`config.mk`:
```
export PLATFORM = asap7
export DESIGN_NAME = irq_pending_latch
export DESIGN_NICKNAME = d
export VERILOG_FILES = /design/src/rtl/irq_pending_latch_pkg.sv /design/src/rtl/irq_pending_latch_sync_2ff.sv /design/src/rtl/irq_pending_latch.sv
export SDC_FILE = /design/constraint.sdc
export NUM_CORES = 1
export LEC_CHECK = 0
export ABC_CLOCK_PERIOD_IN_PS = 270
export BUFFER_PORTS_ARGS = -buffer_cell BUFx4_ASAP7_75t_R
export CORE_AREA = 1 1 8 9.6
export CORNER = TC
export CTS_CLUSTER_SIZE = 10
export DETAILED_ROUTE_END_ITERATION = 6
export DIE_AREA = 0 0 9 10.6
export PLACE_DENSITY = 0.62
export SKIP_CTS_REPAIR_TIMING = 1
export SYNTH_ARGS = -nofsm -noshare
export SYNTH_HDL_FRONTEND = slang
export SYNTH_SLANG_ARGS = --single-unit
```
`constraint.sdc`:
```
# times in ps, capacitances in fF
create_clock -name clk -period 270 [get_ports clk]
set_clock_uncertainty 15 [all_clocks]
set_input_delay 54 -clock clk [delete_from_list [all_inputs] [get_ports clk]]
set_output_delay 54 -clock clk [all_outputs]
set_load 1 [all_outputs]
```
`src/rtl/irq_pending_latch_pkg.sv`:
```
// Shared sizing for the request-capture stage in front of the 8-to-3 priority encoder.
package irq_pkg;

    localparam int N_REQ = 8;
    localparam int IDX_W = $clog2(N_REQ);

    typedef logic [N_REQ-1:0] req_vec_t;

endpackage : irq_pkg

```
`src/rtl/irq_pending_latch_sync_2ff.sv`:
```
// Two-flop synchroniser, one independent chain per bit, async active-low reset to 0.
module sync_2ff #(
    parameter int WIDTH = 1
) (
    input  logic             clk,
    input  logic             rst_n,
    input  logic [WIDTH-1:0] d_i,
    output logic [WIDTH-1:0] q_o
);

    logic [WIDTH-1:0] meta_q;
    logic [WIDTH-1:0] sync_q;

    // Two-stage capture so the second stage sees a settled value.
    always_ff @(posedge clk or negedge rst_n) begin
        if (!rst_n) begin
            meta_q <= '0;
            sync_q <= '0;
        end else begin
            meta_q <= d_i;
            sync_q <= meta_q;
        end
    end

    assign q_o = sync_q;

endmodule : sync_2ff

```
`src/rtl/irq_pending_latch.sv`:
```
// Request-capture stage: rising edges on req become pending bits that hold until
// acknowledged by the encoder's winner index. pend/valid/ovf come straight from flops.
// Build option: define IRQ_SYNC_EN to insert a 2-flop synchroniser on req (two extra
// cycles of capture latency); otherwise req must already be synchronous to clk.
module irq_pending_latch
    import irq_pkg::*;
#(
    parameter int N_REQ = irq_pkg::N_REQ,
    parameter int IDX_W = irq_pkg::IDX_W
) (
    input  logic             clk,
    input  logic             rst_n,
    input  logic [N_REQ-1:0] req,
    input  logic [N_REQ-1:0] mask,
    input  logic             ack,
    input  logic [IDX_W-1:0] ack_idx,
    input  logic             ovf_clr,
    output logic [N_REQ-1:0] pend,
    output logic             valid,
    output logic [N_REQ-1:0] ovf
);

    logic [N_REQ-1:0] req_s;
    logic [N_REQ-1:0] req_q;
    logic [N_REQ-1:0] raw_q, raw_d;
    logic [N_REQ-1:0] ovf_q, ovf_d;
    logic [N_REQ-1:0] pend_q, pend_d;
    logic             valid_q, valid_d;
    logic [N_REQ-1:0] req_rise;
    logic [N_REQ-1:0] ack_hit;
    logic [N_REQ-1:0] ack_clr;

`ifdef IRQ_SYNC_EN
    sync_2ff #(
        .WIDTH (N_REQ)
    ) u_req_sync (
        .clk   (clk),
        .rst_n (rst_n),
        .d_i   (req),
        .q_o   (req_s)
    );
`else
    assign req_s = req;
`endif

    // Edge detect, ack decode and next-state for pending/overflow.
    // An ack only counts when the bit is actually pending and unmasked; a fresh
    // edge on the bit being cleared re-arms it, so no event is lost and no
    // overflow is flagged for it.
    always_comb begin
        req_rise = req_s & ~req_q;
        ack_hit  = '0;
        for (int i = 0; i < N_REQ; i++) begin
            ack_hit[i] = ack && (ack_idx == IDX_W'(i));
        end
        ack_clr = ack_hit & raw_q & mask;
        raw_d   = (raw_q & ~ack_clr) | req_rise;
        ovf_d   = (req_rise & raw_q & ~ack_clr) | (ovf_q & ~{N_REQ{ovf_clr}});
        pend_d  = raw_d & mask;
        valid_d = |pend_d;
    end

    // State and registered outputs; reset clears everything at once.
    always_ff @(posedge clk or negedge rst_n) begin
        if (!rst_n) begin
            req_q   <= '0;
            raw_q   <= '0;
            ovf_q   <= '0;
            pend_q  <= '0;
            valid_q <= 1'b0;
        end else begin
            req_q   <= req_s;
            raw_q   <= raw_d;
            ovf_q   <= ovf_d;
            pend_q  <= pend_d;
            valid_q <= valid_d;
        end
    end

    assign pend  = pend_q;
    assign valid = valid_q;
    assign ovf   = ovf_q;

endmodule : irq_pending_latch

```
==> results of run 1 <==
-- synth_stat cells --
master and n:
DFFASRHQNx1 33, INVx1 23, NAND2x1 10, AO21x1 8, AND2x2 6, AND4x1 6
AOI21x1 6, AO32x1 4, OAI21x1 4, OAI22x1 4, NOR2x1 3, OR2x2 3
AND3x1 2, OA21x2 2, AO221x1 1, AO22x1 1, BUFx2 1, OR4x1 1
TIEHIx1 1
-- cell usage in the layout, fill, tap and decap left out, types with 2 or more instances in the layout --
master,netlist,layout
AOI21x1,6,6
AO32x1,4,4
DFFASRHQNx1,33,33
NAND2x1,10,10
INVx1,23,23
OR2x2,3,3
BUFx2,1,14
AO21x1,8,8
BUFx4,0,39
AND3x1,2,2
AND2x2,6,6
NOR2x1,3,3
OAI21x1,4,4
TIEHIx1,1,33
AND4x1,6,6
OA21x2,2,2
OAI22x1,4,4
-- worst max path at each step --
stage | endpoint | cells after the start | startpoint | slack, ps
finish | ovf[4] | 2 | ovf[4]$_DFF_PN0_ | 44
CTS | ovf[2] | 2 | ovf[2]$_DFF_PN0_ | 41
global placement | valid$_DFF_PN0_ | 6 | ack | 22
global route | ovf[2] | 2 | ovf[2]$_DFF_PN0_ | 34
detailed placement | valid$_DFF_PN0_ | 6 | ack | 19
floorplan | valid$_DFF_PN0_ | 5 | ack_idx[2] | 52
-- report_power, final --
part	leakage (nW)	switching, mW	internal, mW	total, mW
Clock	0.648	0.0430	0.0344	0.0774
Combinational	11.3	0.0263	0.0300	0.0563
Sequential	6.06	0.00546	0.128	0.134
-- flip-flops by register name, summed over array words and instances, names as in the netlist --
signal,cells
ovf,8
pend,8
raw_q,8
req_q,8
valid,1
-- per-layer routing --
metal  track usage, %  routed length [µm]  vias to the layer above
M2               8.63                 111                      762
M1                  -                   -                      529
M4               2.65                  32                       28
M6                  0                   0                        0
M3               10.5                 183                       65
M7                  0                   0                        -
M5               3.46                  30                        0
-- worst register-to-register path: cells and delay by family, from the launching register on --
kind / cells / stage delay [ps]
and+or+nand+nor: 3 / 89
DFF: 1 / 62
AOI/OAI and AO/OA: 2 / 40
-- cell type report --
cell class | count | area (µm²)
fillers | 322 | 30.1
flip-flops and latches | 33 | 12.5
multi-input cells | 61 | 6.21
repair buffers | 48 | 4.64
well taps | 62 | 1.81
tie cells | 33 | 1.44
inverters | 23 | 1.01
clock buffers | 6 | 0.569
-- cell families (layout without fill, tap and decap cells) --
kind of cell / Yosys count / in the layout / share of synthesized area, %
AOI/OAI and AO/OA: 30 / 30 / 17.1
other: 1 / 33 / 0.220
and+or+nand+nor: 31 / 31 / 14.2
DFF: 33 / 33 / 63.0
buffers and inverters: 24 / 77 / 5.44
-- stage by stage --
step / util, % / instance area, µm² / instances
CTS: 47.2 / 27.5 / 257
global route: 48.3 / 28.2 / 266
detailed placement: 46.2 / 27.0 / 251
global placement: 46.2 / 27.0 / 251
finish: 48.3 / 28.2 / 266
floorplan: - / 21.2 / 151
==> impl_metrics.yaml, run 1 <==
outcome:
  outcome: "finished clean"
logic_synthesis:
  ys_seq_area_share_pct: 63.0
  synthCells: 119
  synth_area_um2: 19.8
  yosysTopAreaCell: "DFFASRHQNx1"
  synth_top_area_share_pct: 63.0
  avgSynthCellArea_um2: 0.167
  ys_warn_count: 1
  synth_seq_cells: 33
  ys_top_cells_by_area: "DFFASRHQNx1, INVx1, NAND2x1, AO21x1, AOI21x1"
  synth_cell_type_count: 19
worst_setup_path:
  r2r_start: "req_q[5]$_DFF_PN0_"
  crit_type: "reg2out"
  cp_max_fo: 2
  reg2reg_depth: 5
  endpoint_kind: "output port"
  path_cells: "INVx1 > BUFx4"
  rr_endpoint: "valid$_DFF_PN0_"
  critPathTopFamily: "flip-flops"
  cp_data_arrival_time_ps: 157
  critPathLaunchType: "register"
  cp_num_buf_inv: 2
  crit_path_max_incr_delay_ps: 69
  cpMaxStageDelayCell: "DFFASRHQNx1"
  required_ps: 201
  r2r_slack_ps: 60
routing:
  vias: 1384
  wl_um: 358
  wl_per_cell_um: 1.35
  routed_via_density: 5.20
  postRouteAntennaNets: 0
  drt_iter0_drc: 16
  dr.pass1.iters: 3
  drc_errors: 0
global_route:
  overflow: 0
  grt_max_degree: 34
  grt_first_pass_wirelength_um: 585
  grt_pass1_vias: 1323
  grt_usage_pct: 5.11
timing:
  fin_crit_sh_pct: 83.5
  finalSetupTns_ps: 0
  setup_slack_ps: 44.4
  rsz0062_at_grt: "false"
  slew_violations: 0
  max_freq_mhz: 4430
  finalSetupViolCount: 0
  whs_ps: 7.94
  period_needed_ps: 226
  relSlewSlack_pct: 73.0
  worst_pin_slew_ps: 86.3
  hold_violations: 0
worst_hold_path:
  min_from: "ovf_clr"
  min_path_type: "in2reg"
  worstHoldPathCells: 2
  worstHoldEndpoint: "ovf[2]$_DFF_PN0_"
power:
  power.leakage_nw: 18.0
  finalPower_mw: 0.267
  p_per_area_nw_per_um2: 9490
  ir_worst_vdd_mv: 2.11
place:
  gp_congestion: 0.483
  hpwlAfterDp_um: 295
  place_ws_ps: 19.3
  portBuffers: 39
die:
  die_y_um: 10.6
  floorplan.rows: 31
  die_x_um: 9
  core_area_um2: 58.3
  ios: 40
  initial_core_util_pct: 34.0
  dieArea_um2: 95.4
job:
  max_cap_viol_count: 0
clocking:
  insertion_delay_ps: 50
  cts_root_buffer: "BUFx2"
  cts_tree: "built"
  cts_buffers: 5
  h-tree-depth: 2
  clkSinkCount: 33
  clkTransAtPathRegs_ps: 28
  cts_buffer_depth: 2
cells_and_area:
  area_growth_pct: 42.0
  fin_nets: 228
  n_antenna_cell: 0
  drive_gt1_share_pct: 31.9
Power figures use the tool's default switching activity.
==> run 2: changes to the inputs <==
--- a/config.mk
+++ b/config.mk
@@ -5,7 +5,7 @@
 export SDC_FILE = /design/constraint.sdc
 export NUM_CORES = 1
 export LEC_CHECK = 0
-export ABC_CLOCK_PERIOD_IN_PS = 270
+export ABC_CLOCK_PERIOD_IN_PS = 220
 export BUFFER_PORTS_ARGS = -buffer_cell BUFx4_ASAP7_75t_R
 export CORE_AREA = 1 1 8 9.6
 export CORNER = TC
==> constraint.sdc (replaced) <==
# times in ps, capacitances in fF
create_clock -name clk -period 220 [get_ports clk]
set_clock_uncertainty 15 [all_clocks]
set_input_delay 44 -clock clk [delete_from_list [all_inputs] [get_ports clk]]
set_output_delay 44 -clock clk [all_outputs]
set_load 1 [all_outputs]
==> run 2 against run 1 <==
Compared with the run above: sequential power grew 22%; first-iteration DRC count is the same; sequential share of layout area shrank 2.8 points; setup slack lost 35 ps; clock power grew 24%; total power grew 27%; die area is the same; critical path type unchanged.
==> impl_metrics.yaml, run 2 (synthesized netlist as in run 1, its figures left out) <==
power:
  clockPowerShare_pct: 28.4
  p_per_area_nw_per_um2: 11300
  ir_worst_vdd_mv: 2.28
  p_comb_share_pct: 23.3
  p_switching_mw: 0.0950
  power.leakage_nw: 20.3
  sw_frac_of_total_pct: 28.0
  p_seq_share_pct: 48.3
  internal_power_mw: 0.244
place:
  portBuffers: 39
  place_area_um2: 27.7
  hpwlAfterDp_um: 307
  place_ws_ps: -11.9
  gp_congestion: 0.483
  dp.cells: 259
outcome:
  outcome: "finished clean"
worst_setup_path:
  endpoint_kind: "output port"
  crit_path_max_incr_delay_ps: 68
  critPathLaunchType: "register"
  cpMaxStageDelayCell: "DFFASRHQNx1"
  required_ps: 161
  path_cells: "INVx1 > BUFx4f"
  crit_type: "reg2out"
  cp_data_arrival_time_ps: 152
  cp_max_fo: 2
timing:
  worst_pin_slew_ps: 78.7
  max_freq_mhz: 4740
  rsz0062_at_grt: "false"
  slew_violations: 0
  whs_ps: 3.75
  relSlewSlack_pct: 75.4
  period_needed_ps: 211
  hold_violations: 0
  fin_crit_sh_pct: 95.9
  setup_slack_ps: 8.93
  finalSetupViolCount: 0
global_route:
  grt_first_pass_wirelength_um: 608
  overflow: 0
  grt_max_degree: 34
  gr-max-usage-layer: "M3"
  grtUsagem2_pct: 9.33
  m3_usage_pct: 10.8
  grt_pass1_vias: 1396
  m4_usage_pct: 2.52
  grt_usage_pct: 5.24
clocking:
  cts_buffers: 5
  cts_tree: "built"
  clkTransAtPathRegs_ps: 27
  h-tree-depth: 2
  cts_root_buffer: "BUFx2"
  clkSinkCount: 33
  cts_buffer_depth: 2
  insertion_delay_ps: 50
routing:
  drc_errors: 0
  dr.pass1.iters: 3
  wl_um: 382
  routed_via_density: 5.04
  wl_per_cell_um: 1.32
  postRouteAntennaNets: 0
  vias: 1457
  drt_iter0_drc: 16
cells_and_area:
  layout_commonest_cell: "BUFx4"
  stdcell_area_um2: 30.1
  fin_util_pct: 51.6
  fin_cells: 289
  layout_common_cells: "BUFx4, DFFASRHQNx1, TIEHIx1"
  n_antenna_cell: 0
  fin_nets: 250
  nFillCells: 336
  drive_gt1_share_pct: 38.8
  multi_input_area_um2: 6.21
  area_growth_pct: 51.5
  register_area_um2: 12.5
die:
  die_y_um: 10.6
  die_x_um: 9
  ios: 40
  floorplan.rows: 31
  initial_core_util_pct: 34.0
  dieArea_um2: 95.4
  core_area_um2: 58.3
job:
  max_cap_viol_count: 0
worst_hold_path:
  min_path_type: "in2reg"
run 2: power groups by stage:
stage	registers [mW]	clock network, mW	logic [mW]
6_report	0.164	0.0963	0.0789
5_1_grt	0.164	0.104	0.0834
4_1_cts	0.164	0.0986	0.0704
3_5_place_dp	0.169	0	0.0703
3_3_place_gp	0.169	0	0.0699
2_1_floorplan	0.168	0	0.0326
run 2: final timing paths:
kind | start | to | slack [ps] | cells past startpoint
max in group asynchronous | rst_n | ovf[5]$_DFF_PN0_ | 159 | 2
min reg2reg | ovf[5]$_DFF_PN0_ | ovf[5]$_DFF_PN0_ | 39 | 1
max reg2reg | req_q[1]$_DFF_PN0_ | valid$_DFF_PN0_ | 12 | 5
min | req[1] | req_q[1]$_DFF_PN0_ | 4 | 2
min in group asynchronous | rst_n | pend[6]$_DFF_PN0_ | 4 | 2
max | ovf[5]$_DFF_PN0_ | ovf[5] | 9 | 2
run 2: layer usage:
layer  share of wire [%]  wire, µm  vias up
M1                     -         -      574
M2                    33       126      798
M3                    52       200       59
M4                   7.1        27       26
M5                   7.1        27        0
M6                     0         0        0
M7                     0         0        -
run 2: metrics by stage:
stage,TNS [ps],power [mW]
2_1_floorplan,0,0.201
3_3_place_gp,-11.1,0.238
3_5_place_dp,-11.9,0.239
4_1_cts,0,0.333
5_1_grt,0,0.351
6_report,0,0.339
run 2: cell type report:
type | instances | area share (%)
timing repair buffer | 70 | 21.5
clock buffer | 7 | 2.04
sequential | 33 | 41.6
inverter | 23 | 3.35
tie | 33 | 4.80
tap | 62 | 6.01
multi-input combinational | 61 | 20.7
run 2: worst max-delay path: cells and delay by family, from the launching register on:
kind / cells / cell delay, ps
flops: 1 / 68
buf+inv: 2 / 35
